### config.mk
export PLATFORM = asap7
export DESIGN_NAME = alu_share_arbiter
export DESIGN_NICKNAME = d
export VERILOG_FILES = /design/src/rtl/alu_share_arbiter.sv
export SDC_FILE = /design/constraint.sdc
export NUM_CORES = 1
export LEC_CHECK = 0
export BUFFER_PORTS_ARGS = -buffer_cell BUFx2_ASAP7_75t_R
export CAP_MARGIN = 15
export CORE_MARGIN = 1.5
export CORE_UTILIZATION = 25
export CORNER = TC
export CTS_CLUSTER_SIZE = 30
export DETAILED_ROUTE_END_ITERATION = 7
export SYNTH_ARGS = -nofsm -noshare
export SYNTH_HDL_FRONTEND = slang
export SYNTH_SLANG_ARGS = --single-unit
export TNS_END_PERCENT = 1
### constraint.sdc
# times in ps, capacitances in fF
create_clock -name clk -period 860 [get_ports clk]
set_input_delay 43 -clock clk [delete_from_list [all_inputs] [get_ports clk]]
set_output_delay 43 -clock clk [all_outputs]
set_load 1 [all_outputs]
### src/rtl/alu_share_arbiter.sv
// Round-robin arbiter that time-shares one 64-bit ALU among four requesters.
// Each operation runs IDLE -> EXEC -> RESP; illegal select codes never reach the ALU.
module alu_share_arbiter #(
  parameter int N    = 63,
  parameter int NREQ = 4
) (
  input  logic                  clk,
  input  logic                  reset,
  input  logic [NREQ-1:0]       req_valid,
  output logic [NREQ-1:0]       req_ready,
  input  logic [NREQ*(N+1)-1:0] req_data1,
  input  logic [NREQ*(N+1)-1:0] req_data2,
  input  logic [NREQ*4-1:0]     req_sel,
  output logic [NREQ-1:0]       resp_valid,
  input  logic [NREQ-1:0]       resp_ready,
  output logic [N:0]            resp_result,
  output logic                  resp_zero,
  output logic                  resp_err,
  output logic [N:0]            alu_data1,
  output logic [N:0]            alu_data2,
  output logic [3:0]            alu_select,
  input  logic [N:0]            alu_result,
  input  logic                  alu_zero,
  output logic                  busy
);

  localparam logic [1:0] IDLE = 2'd0;
  localparam logic [1:0] EXEC = 2'd1;
  localparam logic [1:0] RESP = 2'd2;

  localparam logic [3:0] SEL_IDLE = 4'b1111;

  logic [1:0] state;
  logic [1:0] ptr;
  logic [1:0] grant;
  logic [N:0] op_a;
  logic [N:0] op_b;
  logic [3:0] op_sel;
  logic       op_err;

  logic       grant_found;
  logic [1:0] grant_idx;
  logic [1:0] cand;
  logic [3:0] win_sel;

  function automatic logic sel_legal(input logic [3:0] s);
    case (s)
      4'b0000, 4'b0001, 4'b0010, 4'b0110, 4'b0111, 4'b1100: sel_legal = 1'b1;
      default:                                              sel_legal = 1'b0;
    endcase
  endfunction

  // First valid requester at or after the round-robin pointer wins.
  always_comb begin
    grant_found = 1'b0;
    grant_idx   = ptr;
    cand        = ptr;
    for (int k = 0; k < 4; k++) begin
      cand = ptr + 2'(k);
      if (!grant_found && req_valid[cand]) begin
        grant_found = 1'b1;
        grant_idx   = cand;
      end
    end
  end

  assign win_sel    = req_sel[grant_idx*4 +: 4];
  assign req_ready  = (state == IDLE && grant_found) ? (NREQ'(1) << grant_idx) : '0;
  assign resp_valid = (state == RESP) ? (NREQ'(1) << grant) : '0;
  assign busy       = (state == EXEC) || (state == RESP);

  // Operands keep their last latched value; the select is parked except during a legal EXEC.
  assign alu_data1  = op_a;
  assign alu_data2  = op_b;
  assign alu_select = (state == EXEC && !op_err) ? op_sel : SEL_IDLE;

  always_ff @(posedge clk or posedge reset) begin
    if (reset) begin
      state       <= IDLE;
      ptr         <= 2'd0;
      grant       <= 2'd0;
      op_a        <= '0;
      op_b        <= '0;
      op_sel      <= SEL_IDLE;
      op_err      <= 1'b0;
      resp_result <= '0;
      resp_zero   <= 1'b0;
      resp_err    <= 1'b0;
    end else begin
      case (state)
        IDLE: begin
          if (grant_found) begin
            grant  <= grant_idx;
            op_a   <= req_data1[grant_idx*(N+1) +: N+1];
            op_b   <= req_data2[grant_idx*(N+1) +: N+1];
            op_sel <= win_sel;
            op_err <= !sel_legal(win_sel);
            state  <= EXEC;
          end
        end
        EXEC: begin
          if (op_err) begin
            resp_result <= '0;
            resp_zero   <= 1'b0;
            resp_err    <= 1'b1;
          end else begin
            resp_result <= alu_result;
            resp_zero   <= alu_zero;
            resp_err    <= 1'b0;
          end
          state <= RESP;
        end
        RESP: begin
          // Only the granted requester's ready can retire the response.
          if (resp_ready[grant]) begin
            ptr   <= grant + 2'd1;
            state <= IDLE;
          end
        end
        default: state <= IDLE;
      endcase
    end
  end

endmodule

==> flow_summary.ini, run 1 <==
[cts]
clock_latency_ps = 82
clk_pin_slew_ps = 18
numCtsBuffers = 14
cts_tree = built
cts-root-buf = BUFx8
cts_sinks = 205
cts_resized = 0
cts_buffer_depth = 3
htree_levels = 1

[layout]
insertedDiodeCount = 0
drive_above_1_share = 0.526
fin_nets = 3135
final_area_um2 = 274
area.growth.synth_to_final_pct = 47.8
n_fill_cell = 3621
final_cell_count_no_fill = 2787
utilization = 0.373
layout_commonest_cell = BUFx2
most-common-layout-cells = BUFx2 (1014), AO21x1 (336), AND3x1 (212)

[placed_design]
placed_area_um2 = 252
hpwl_um = 6490
dp_slack_ps = 355
post-place-cells = 2558
io_buffer_count = 809
place.gp.congestion = 0.601

[logic_synthesis]
synth_compound_area_frac = 0.298
synth_cell_types = 29
synth_comb_area_leader = compound AO/OA/AOI/OAI gates
ys_seq_area_frac = 0.419
avgSynthCellArea_um2 = 0.131
yosys.area_share.simple = 0.180
ys_warn_count = 1
synthCells = 1420
synth_xor_area_frac = 0
synth_fa_ha_area_frac = 0
ys_seq_elements = 205
syn_area_um2 = 186

[floorplan]
fp.coreArea_um2 = 735
die_h_um = 30.2
pin_count = 810
initial_utilization = 0.253
rows = 100
die_w_um = 30.2
dieArea_um2 = 915

[sta]
tightest_slew_ps = 315
finalClockSkew_ps = 5.78
tns_ps = 0
layout_worst_path_cycle_share = 0.681
drv_slew = 0
relSlewSlack = 0.0161
finalCriticalPeriod_ps = 586
hold_ws_ps = 5.60
timing.fmax_mhz = 1710
timing_hold_violations_final = 0
finalSetupViolations = 0
rsz0062_at_grt = no
setup_ws_ps = 274

[worst_setup_path]
path_delay_family = buffers and inverters
worst_ep_required_time_ps = 817
cp_max_fo = 80
crit_path_top_delay_cell = AO221x2
end_kind = primary output
critPathKind = flop to primary output
max_stage_delay_ps = 113
reg2reg_slack_ps = 293
cp_num_buf_inv = 3
cp.depth = 6
rr_worst_depth = 9
critPathLaunchType = flop
r2r-end = alu_data2[47]
crit_chain = INVx1 -> AO21x1 -> AO221x2 -> BUFx3 -> AND3x1 -> BUFx2
r2r-start = ptr[1]
arrival_ps = 543

[grt]
grt_pass1_vias = 18224
grt_start_max_net_pins = 139
grt_pass1_wl_um = 11900
grt_use_total = 0.105
grt-ovfl-total = 0

[worst_hold_path]
hp-start = req_data2[198]
hold_depth = 3
holdPathEnd = alu_data2[6]
hp-class = input pin to flop

[power_and_ir_drop]
p_total_mw = 1.86
ir_drop_v = 0.00284
leakagePower_nw = 201
p_per_area_nw_per_um2 = 6780

[drt]
ant_nets = 0
drt-total-wl_um = 8560
viasPerCell = 7.23
route.detailed.drc = 0
firstDrtPassIters = 4
drtIter0Drc = 570
wl_per_cell_um = 3.07
vias = 20163

[run_status]
status = finished clean

[flow_run]
cap_violations = 0
==> per-layer routing <==
layer,wire [um],vias to the layer above,global-route usage
M1,-,7048,-
M2,2720,10602,0.212
M3,3360,1959,0.175
M4,1510,548,0.0748
M5,968,4,0.0671
M6,0,2,0
M7,0,-,0
==> timing repair <==
| action | 4_1_cts | 5_1_grt |
|---|---|---|
| hold buffers | 184 | 20 |
| hold endpoints to repair | 180 | 20 |
| setup buffers | 0 | 0 |
==> cells in the mapped netlist <==
cell type    number  area [um^2]
OR4x1             3        0.306
BUFx3             3        0.262
AOI21x1           4        0.467
AND2x2          138         12.1
AO221x1           7         1.02
NOR2x1            6        0.525
AO22x1            1        0.131
OR2x2             4        0.350
NAND3x1           1        0.160
OA211x2           2        0.233
DFFASRHQNx1     205         77.7
INVx1           205         8.97
BUFx6f            1        0.146
NAND2x2           1        0.146
TIEHIx1           1       0.0437
AOI221x1          1        0.204
BUFx2           134         9.77
AND3x1          212         18.5
BUFx4f            1        0.117
OA21x2            9        0.919
NAND2x1           9        0.787
AOI211x1          4        0.700
AO32x1            1        0.117
OR3x1             4        0.350
AO211x2           1        0.233
AO222x2         124         21.7
AND2x4            1        0.146
AO21x1          336         29.4
OAI21x1           1        0.117
==> registers in the layout (all words and copies together) (netlist names), 2 cells and up <==
name,flops
alu_data1,64
alu_data2,64
resp_result,64
op_sel,4
grant,2
ptr,2
state,2
==> final cells by class <==
cell class              instances  area, um^2  area share
repair buffers               1031        77.6       0.283
clock buffers                  20        5.18      0.0189
well taps                     251        7.32      0.0267
multi-input cells             870        88.6       0.323
tie cells                     205        8.97      0.0327
flip-flops and latches        205        77.7       0.283
inverters                     205        9.05      0.0330
==> power by group <==
group	leakage, nW	total (mW)	internal (mW)	switching, mW
logic	160	1.17	0.598	0.570
clock network	7.95	0.227	0.125	0.102
registers	33.5	0.464	0.424	0.0398
total	201	1.86	1.15	0.712
==> worst register-to-register path, delay by kind of cell (launching register included) <==
family          cells  stage delay [ps]
compound gates      5              308
buf+inv             4              177
flops               1               75
==> kinds of logic (layout without fill, tap and decap cells) <==
logic type,after synthesis,after routing
AO/OA/AOI/OAI,491,491
buffers and inverters,344,1256
AND/OR/NAND/NOR,379,379
other,1,205
flip-flops,205,205
==> how the worst max path moves through the flow <==
| stage | startpoint | end | slack [ps] |
|---|---|---|---|
| floorplan | reset | op_sel[0] | 33 |
| global placement | ptr[0] | alu_data2[1] | 364 |
| detailed placement | ptr[0] | alu_data1[56] | 355 |
| CTS | ptr[1] | req_ready[0] | 280 |
| global route | ptr[1] | req_ready[0] | 260 |
| finish | ptr[1] | req_ready[0] | 274 |
Note: power is estimated with default switching activity, not from simulation.
==> run 2, diff against run 1 <==
Clock period 860 ps to 555 ps, I/O delays scaled along.
==> flow_summary.ini, run 2 (same netlist as run 1, synthesis figures left out) <==
[grt]
grt_pass1_vias = 19469
grt_pass1_wl_um = 12300
grt_use_total = 0.107
grt-ovfl-total = 0
grt_start_max_net_pins = 139

[worst_setup_path]
arrival_ps = 559
cp_max_fo = 43
end_kind = flop
worstSetupStartpoint = ptr[1]
worst_ep_required_time_ps = 634
critPathKind = flop to flop
r2r-start = ptr[1]
critPathLaunchType = flop

[power_and_ir_drop]
leakagePower_nw = 216
p_total_mw = 3.05
p_per_area_nw_per_um2 = 10500
ir_drop_v = 0.00414

[cts]
cts_tree = built
cts_sinks = 205
cts_buffer_depth = 3
cts_setup_buffers = 0
htree_levels = 1
numCtsBuffers = 14
cts-root-buf = BUFx8
clock_latency_ps = 83
clk_pin_slew_ps = 19

[floorplan]
dieArea_um2 = 915
fp.coreArea_um2 = 735
pin_count = 810
die_h_um = 30.2
initial_utilization = 0.253
die_w_um = 30.2
rows = 100

[layout]
insertedDiodeCount = 0
area.growth.synth_to_final_pct = 56.6
fin_nets = 3364
layout_commonest_cell = BUFx2
n_fill_cell = 3675
most-common-layout-cells = BUFx2 (1235), AO21x1 (336), AND3x1 (212)
drive_above_1_share = 0.566

[flow_run]
cap_violations = 0

[drt]
wl_m4_um = 1550
wl_per_cell_um = 2.87
vias = 21275
route.m3.wl_um = 3510
drt-total-wl_um = 8680
ant_nets = 0
wl_m2_um = 2730
firstDrtPassIters = 6
route.detailed.drc = 0
drtIter0Drc = 509
viasPerCell = 7.04

[sta]
layout_worst_path_cycle_share = 0.865
finalCriticalPeriod_ps = 480
finalSetupViolations = 0
timing.fmax_mhz = 2080
timing_hold_violations_final = 0
tightest_slew_ps = 355
finalClockSkew_ps = 5.82
drv_slew = 32
tns_ps = 0
rsz0062_at_grt = no
relSlewSlack = -0.110

[run_status]
violations = slew limit
status = complete, but fails checks

[placed_design]
place.gp.congestion = 0.598
io_buffer_count = 809
hpwl_um = 6630

[worst_hold_path]
hp-class = input pin to flop
hp-start = req_data2[239]
[run 2: changes by cell type in the layout (fill, tap and decap cells not counted)]
cell     previous run  this run
INVx3               0         1
BUFx3               6        16
BUFx24              4         1
BUFx2            1014      1235
INVx5               0         1
BUFx6f              5         7
BUFx16f            13        12
BUFx8               6         5
BUFx10              3         6
[run 2: area by class of cell]
type	instances	area (um^2)	area share
clock buffer	22	5.61	0.0193
clock inverter	2	0.160	0.000552
inverter	205	9.07	0.0312
multi-input combinational	870	88.6	0.305
sequential	205	77.7	0.267
tap	251	7.32	0.0252
tie	205	8.97	0.0308
timing repair buffer	1260	93.2	0.321
[run 2: final timing paths]
check	endpoint	slack [ps]	cells past startpoint
max	alu_data2[20]	75	10
min	alu_data2[47]	5	4
max reg2reg	alu_data2[20]	75	10
min reg2reg	op_sel[2]	58	1
max in group asynchronous	alu_data2[44]	363	6
min in group asynchronous	resp_result[59]	17	5
[run 2: repair_timing]
action | in CTS | in global routing
hold endpoints to repair | 255 | 0
hold buffers | 425 | 0
gates resized for setup | 0 | 0
[run 2: through the flow]
| stage | instance area [um^2] | worst slack [ps] | utilization | cells | hold slack, ps |
|---|---|---|---|---|---|
| global placement | 254 | 94.9 | 0.345 | 2570 | 52.6 |
| CTS | 290 | 45.0 | 0.395 | 3019 | 0.342 |
| finish | 291 | 75.0 | 0.396 | 3020 | 5.32 |
| floorplan | 195 | 134 | - | 1624 | 46.7 |
| global route | 291 | 61.3 | 0.396 | 3020 | 0.479 |
| detailed placement | 254 | 97.9 | 0.345 | 2570 | 54.2 |
[run 2: critical path, stage by stage, from the launching register on]
cell	delay [ps]
DFFASRHQNx1	72
INVx1	25
AO32x1	37
AOI21x1	48
NAND2x2	77
BUFx6f	57
AO21x1	29
AO222x2	40
BUFx2	21
AO21x1	19
BUFx2	20
[run 2: per-layer routing]
layer / global-route usage / part of all wire / vias to the layer above
M1: - / - / 7510
M2: 0.218 / 0.31 / 11076
M3: 0.184 / 0.40 / 2110
M4: 0.0728 / 0.18 / 573
M5: 0.0608 / 0.10 / 4
M6: 0 / 0.00012 / 2
M7: 0 / 0.00012 / -
[run 2: where the power goes]
part / internal [mW] / switching (mW) / total [mW] / leakage, nW
Sequential: 0.657 / 0.0644 / 0.721 / 33.5
Clock: 0.212 / 0.167 / 0.379 / 8.81
Combinational: 1.03 / 0.925 / 1.95 / 174
Total: 1.90 / 1.16 / 3.05 / 216
==> run 3, diff against run 2 <==
Settings changed: CELL_PAD_IN_SITES_DETAIL_PLACEMENT set to 0, CELL_PAD_IN_SITES_GLOBAL_PLACEMENT set to 2, PLACE_DENSITY_LB_ADDON set to 0.1.
==> flow_summary.ini, run 3 (same netlist as run 1, synthesis figures left out) <==
[run_status]
status = finished clean

[sta]
relSlewSlack = 0.188
tns_ps = 0
tightest_slew_ps = 260
setup_ws_ps = 61.9
finalClockSkew_ps = 6.16
timing_hold_violations_final = 0
layout_worst_path_cycle_share = 0.889
finalSetupViolations = 0
drv_slew = 0
rsz0062_at_grt = no
timing.fmax_mhz = 2030
finalCriticalPeriod_ps = 493

[power_and_ir_drop]
p_total_mw = 3.03
leakagePower_nw = 215
ir_drop_v = 0.00333
p_per_area_nw_per_um2 = 10400

[worst_setup_path]
r2r-start = ptr[1]
arrival_ps = 465
reg2reg_slack_ps = 113
worst_ep_required_time_ps = 527
critPathKind = flop to primary output
end_kind = primary output
r2r-end = alu_data2[48]
worstSetupStartpoint = ptr[1]
setup.worst_path.end = req_ready[3]
cp_max_fo = 126
rr_worst_depth = 8
critPathLaunchType = flop

[placed_design]
dp_slack_ps = 118
place.gp.congestion = 0.584
hpwl_um = 6940
post-place-cells = 2569
io_buffer_count = 809

[cts]
htree_levels = 1
cts_sinks = 205
cts_tree = built
clk_pin_slew_ps = 17
cts-root-buf = BUFx8
cts_buffer_depth = 3
cts_resized = 0
numCtsBuffers = 15
clock_latency_ps = 84

[floorplan]
die_w_um = 30.2
die_h_um = 30.2
rows = 100
fp.coreArea_um2 = 735
pin_count = 810
dieArea_um2 = 915
initial_utilization = 0.253

[layout]
drive_above_1_share = 0.567
area.growth.synth_to_final_pct = 56.6
final_cell_count_no_fill = 3027
most-common-layout-cells = BUFx2 (1244), AO21x1 (336), AND3x1 (212)
insertedDiodeCount = 0
fin_nets = 3372
layout_commonest_cell = BUFx2

[grt]
grt-ovfl-total = 0
grt_pass1_vias = 19077
grt_start_max_net_pins = 135
grt_use_total = 0.114
grt_pass1_wl_um = 12800

[drt]
vias = 20525
wl_per_cell_um = 3.03
firstDrtPassIters = 4
route.detailed.drc = 0
viasPerCell = 6.78
drtIter0Drc = 421
drt-total-wl_um = 9180
ant_nets = 0

[flow_run]
cap_violations = 0

[worst_hold_path]
hp-class = input pin to flop
## run 3: repair_timing
action,in CTS,in global routing
setup buffers,0,2
endpoints found under the setup margin,0,1
endpoints found under the hold margin,261,0
hold buffers,432,0
## run 3: how the worst min path moves through the flow
stage                   startpoint              to  slack [ps]  cells after the start
floorplan            alu_result[0]  resp_result[0]          47                      2
global placement             reset   alu_data2[54]          49                      2
detailed placement           reset    alu_data1[9]          49                      2
CTS                    req_sel[11]          op_err         0.8                      4
global route        req_data1[240]   alu_data1[48]         0.4                      4
finish              req_data2[237]   alu_data2[45]           6                      4
## run 3: final cells by class
class                   count  area [um^2]
fillers                  4154          444
repair buffers           1267         93.4
multi-input cells         870         88.6
flip-flops and latches    205         77.7
inverters                 205         9.08
tie cells                 205         8.97
well taps                 251         7.32
clock buffers              22         5.38
clock inverters             2        0.160
## run 3: report_power, final
| group | switching [mW] | leakage [nW] | total, mW | internal, mW |
|---|---|---|---|---|
| clock network | 0.169 | 8.40 | 0.371 | 0.202 |
| logic | 0.915 | 173 | 1.94 | 1.02 |
| registers | 0.0673 | 33.5 | 0.724 | 0.657 |
## run 3: worst max-delay path: stages (launching register included)
cell and delay, ps:
DFFASRHQNx1 73, INVx1 25, AO32x1 38, AOI21x1 31, AND3x1 33, BUFx6f 56
AND2x2 48, BUFx2 20
## run 3: per-layer routing
metal,global-route usage,share of wire,vias to the layer above,wire (um)
M1,-,-,7525,-
M2,0.233,0.35,10878,3240
M3,0.187,0.38,1559,3520
M4,0.0654,0.13,547,1220
M5,0.0891,0.13,10,1200
M6,0,0,6,0
M7,0,0.00011,-,1
## run 3: through the flow
| step | util | hold slack [ps] | cell area, um^2 |
|---|---|---|---|
| after floorplan | - | 46.7 | 195 |
| after global placement | 0.345 | 48.5 | 253 |
| after detailed placement | 0.345 | 49.2 | 253 |
| after CTS | 0.395 | 0.820 | 291 |
| after global routing | 0.396 | 0.394 | 291 |
| final | 0.396 | 6.09 | 291 |
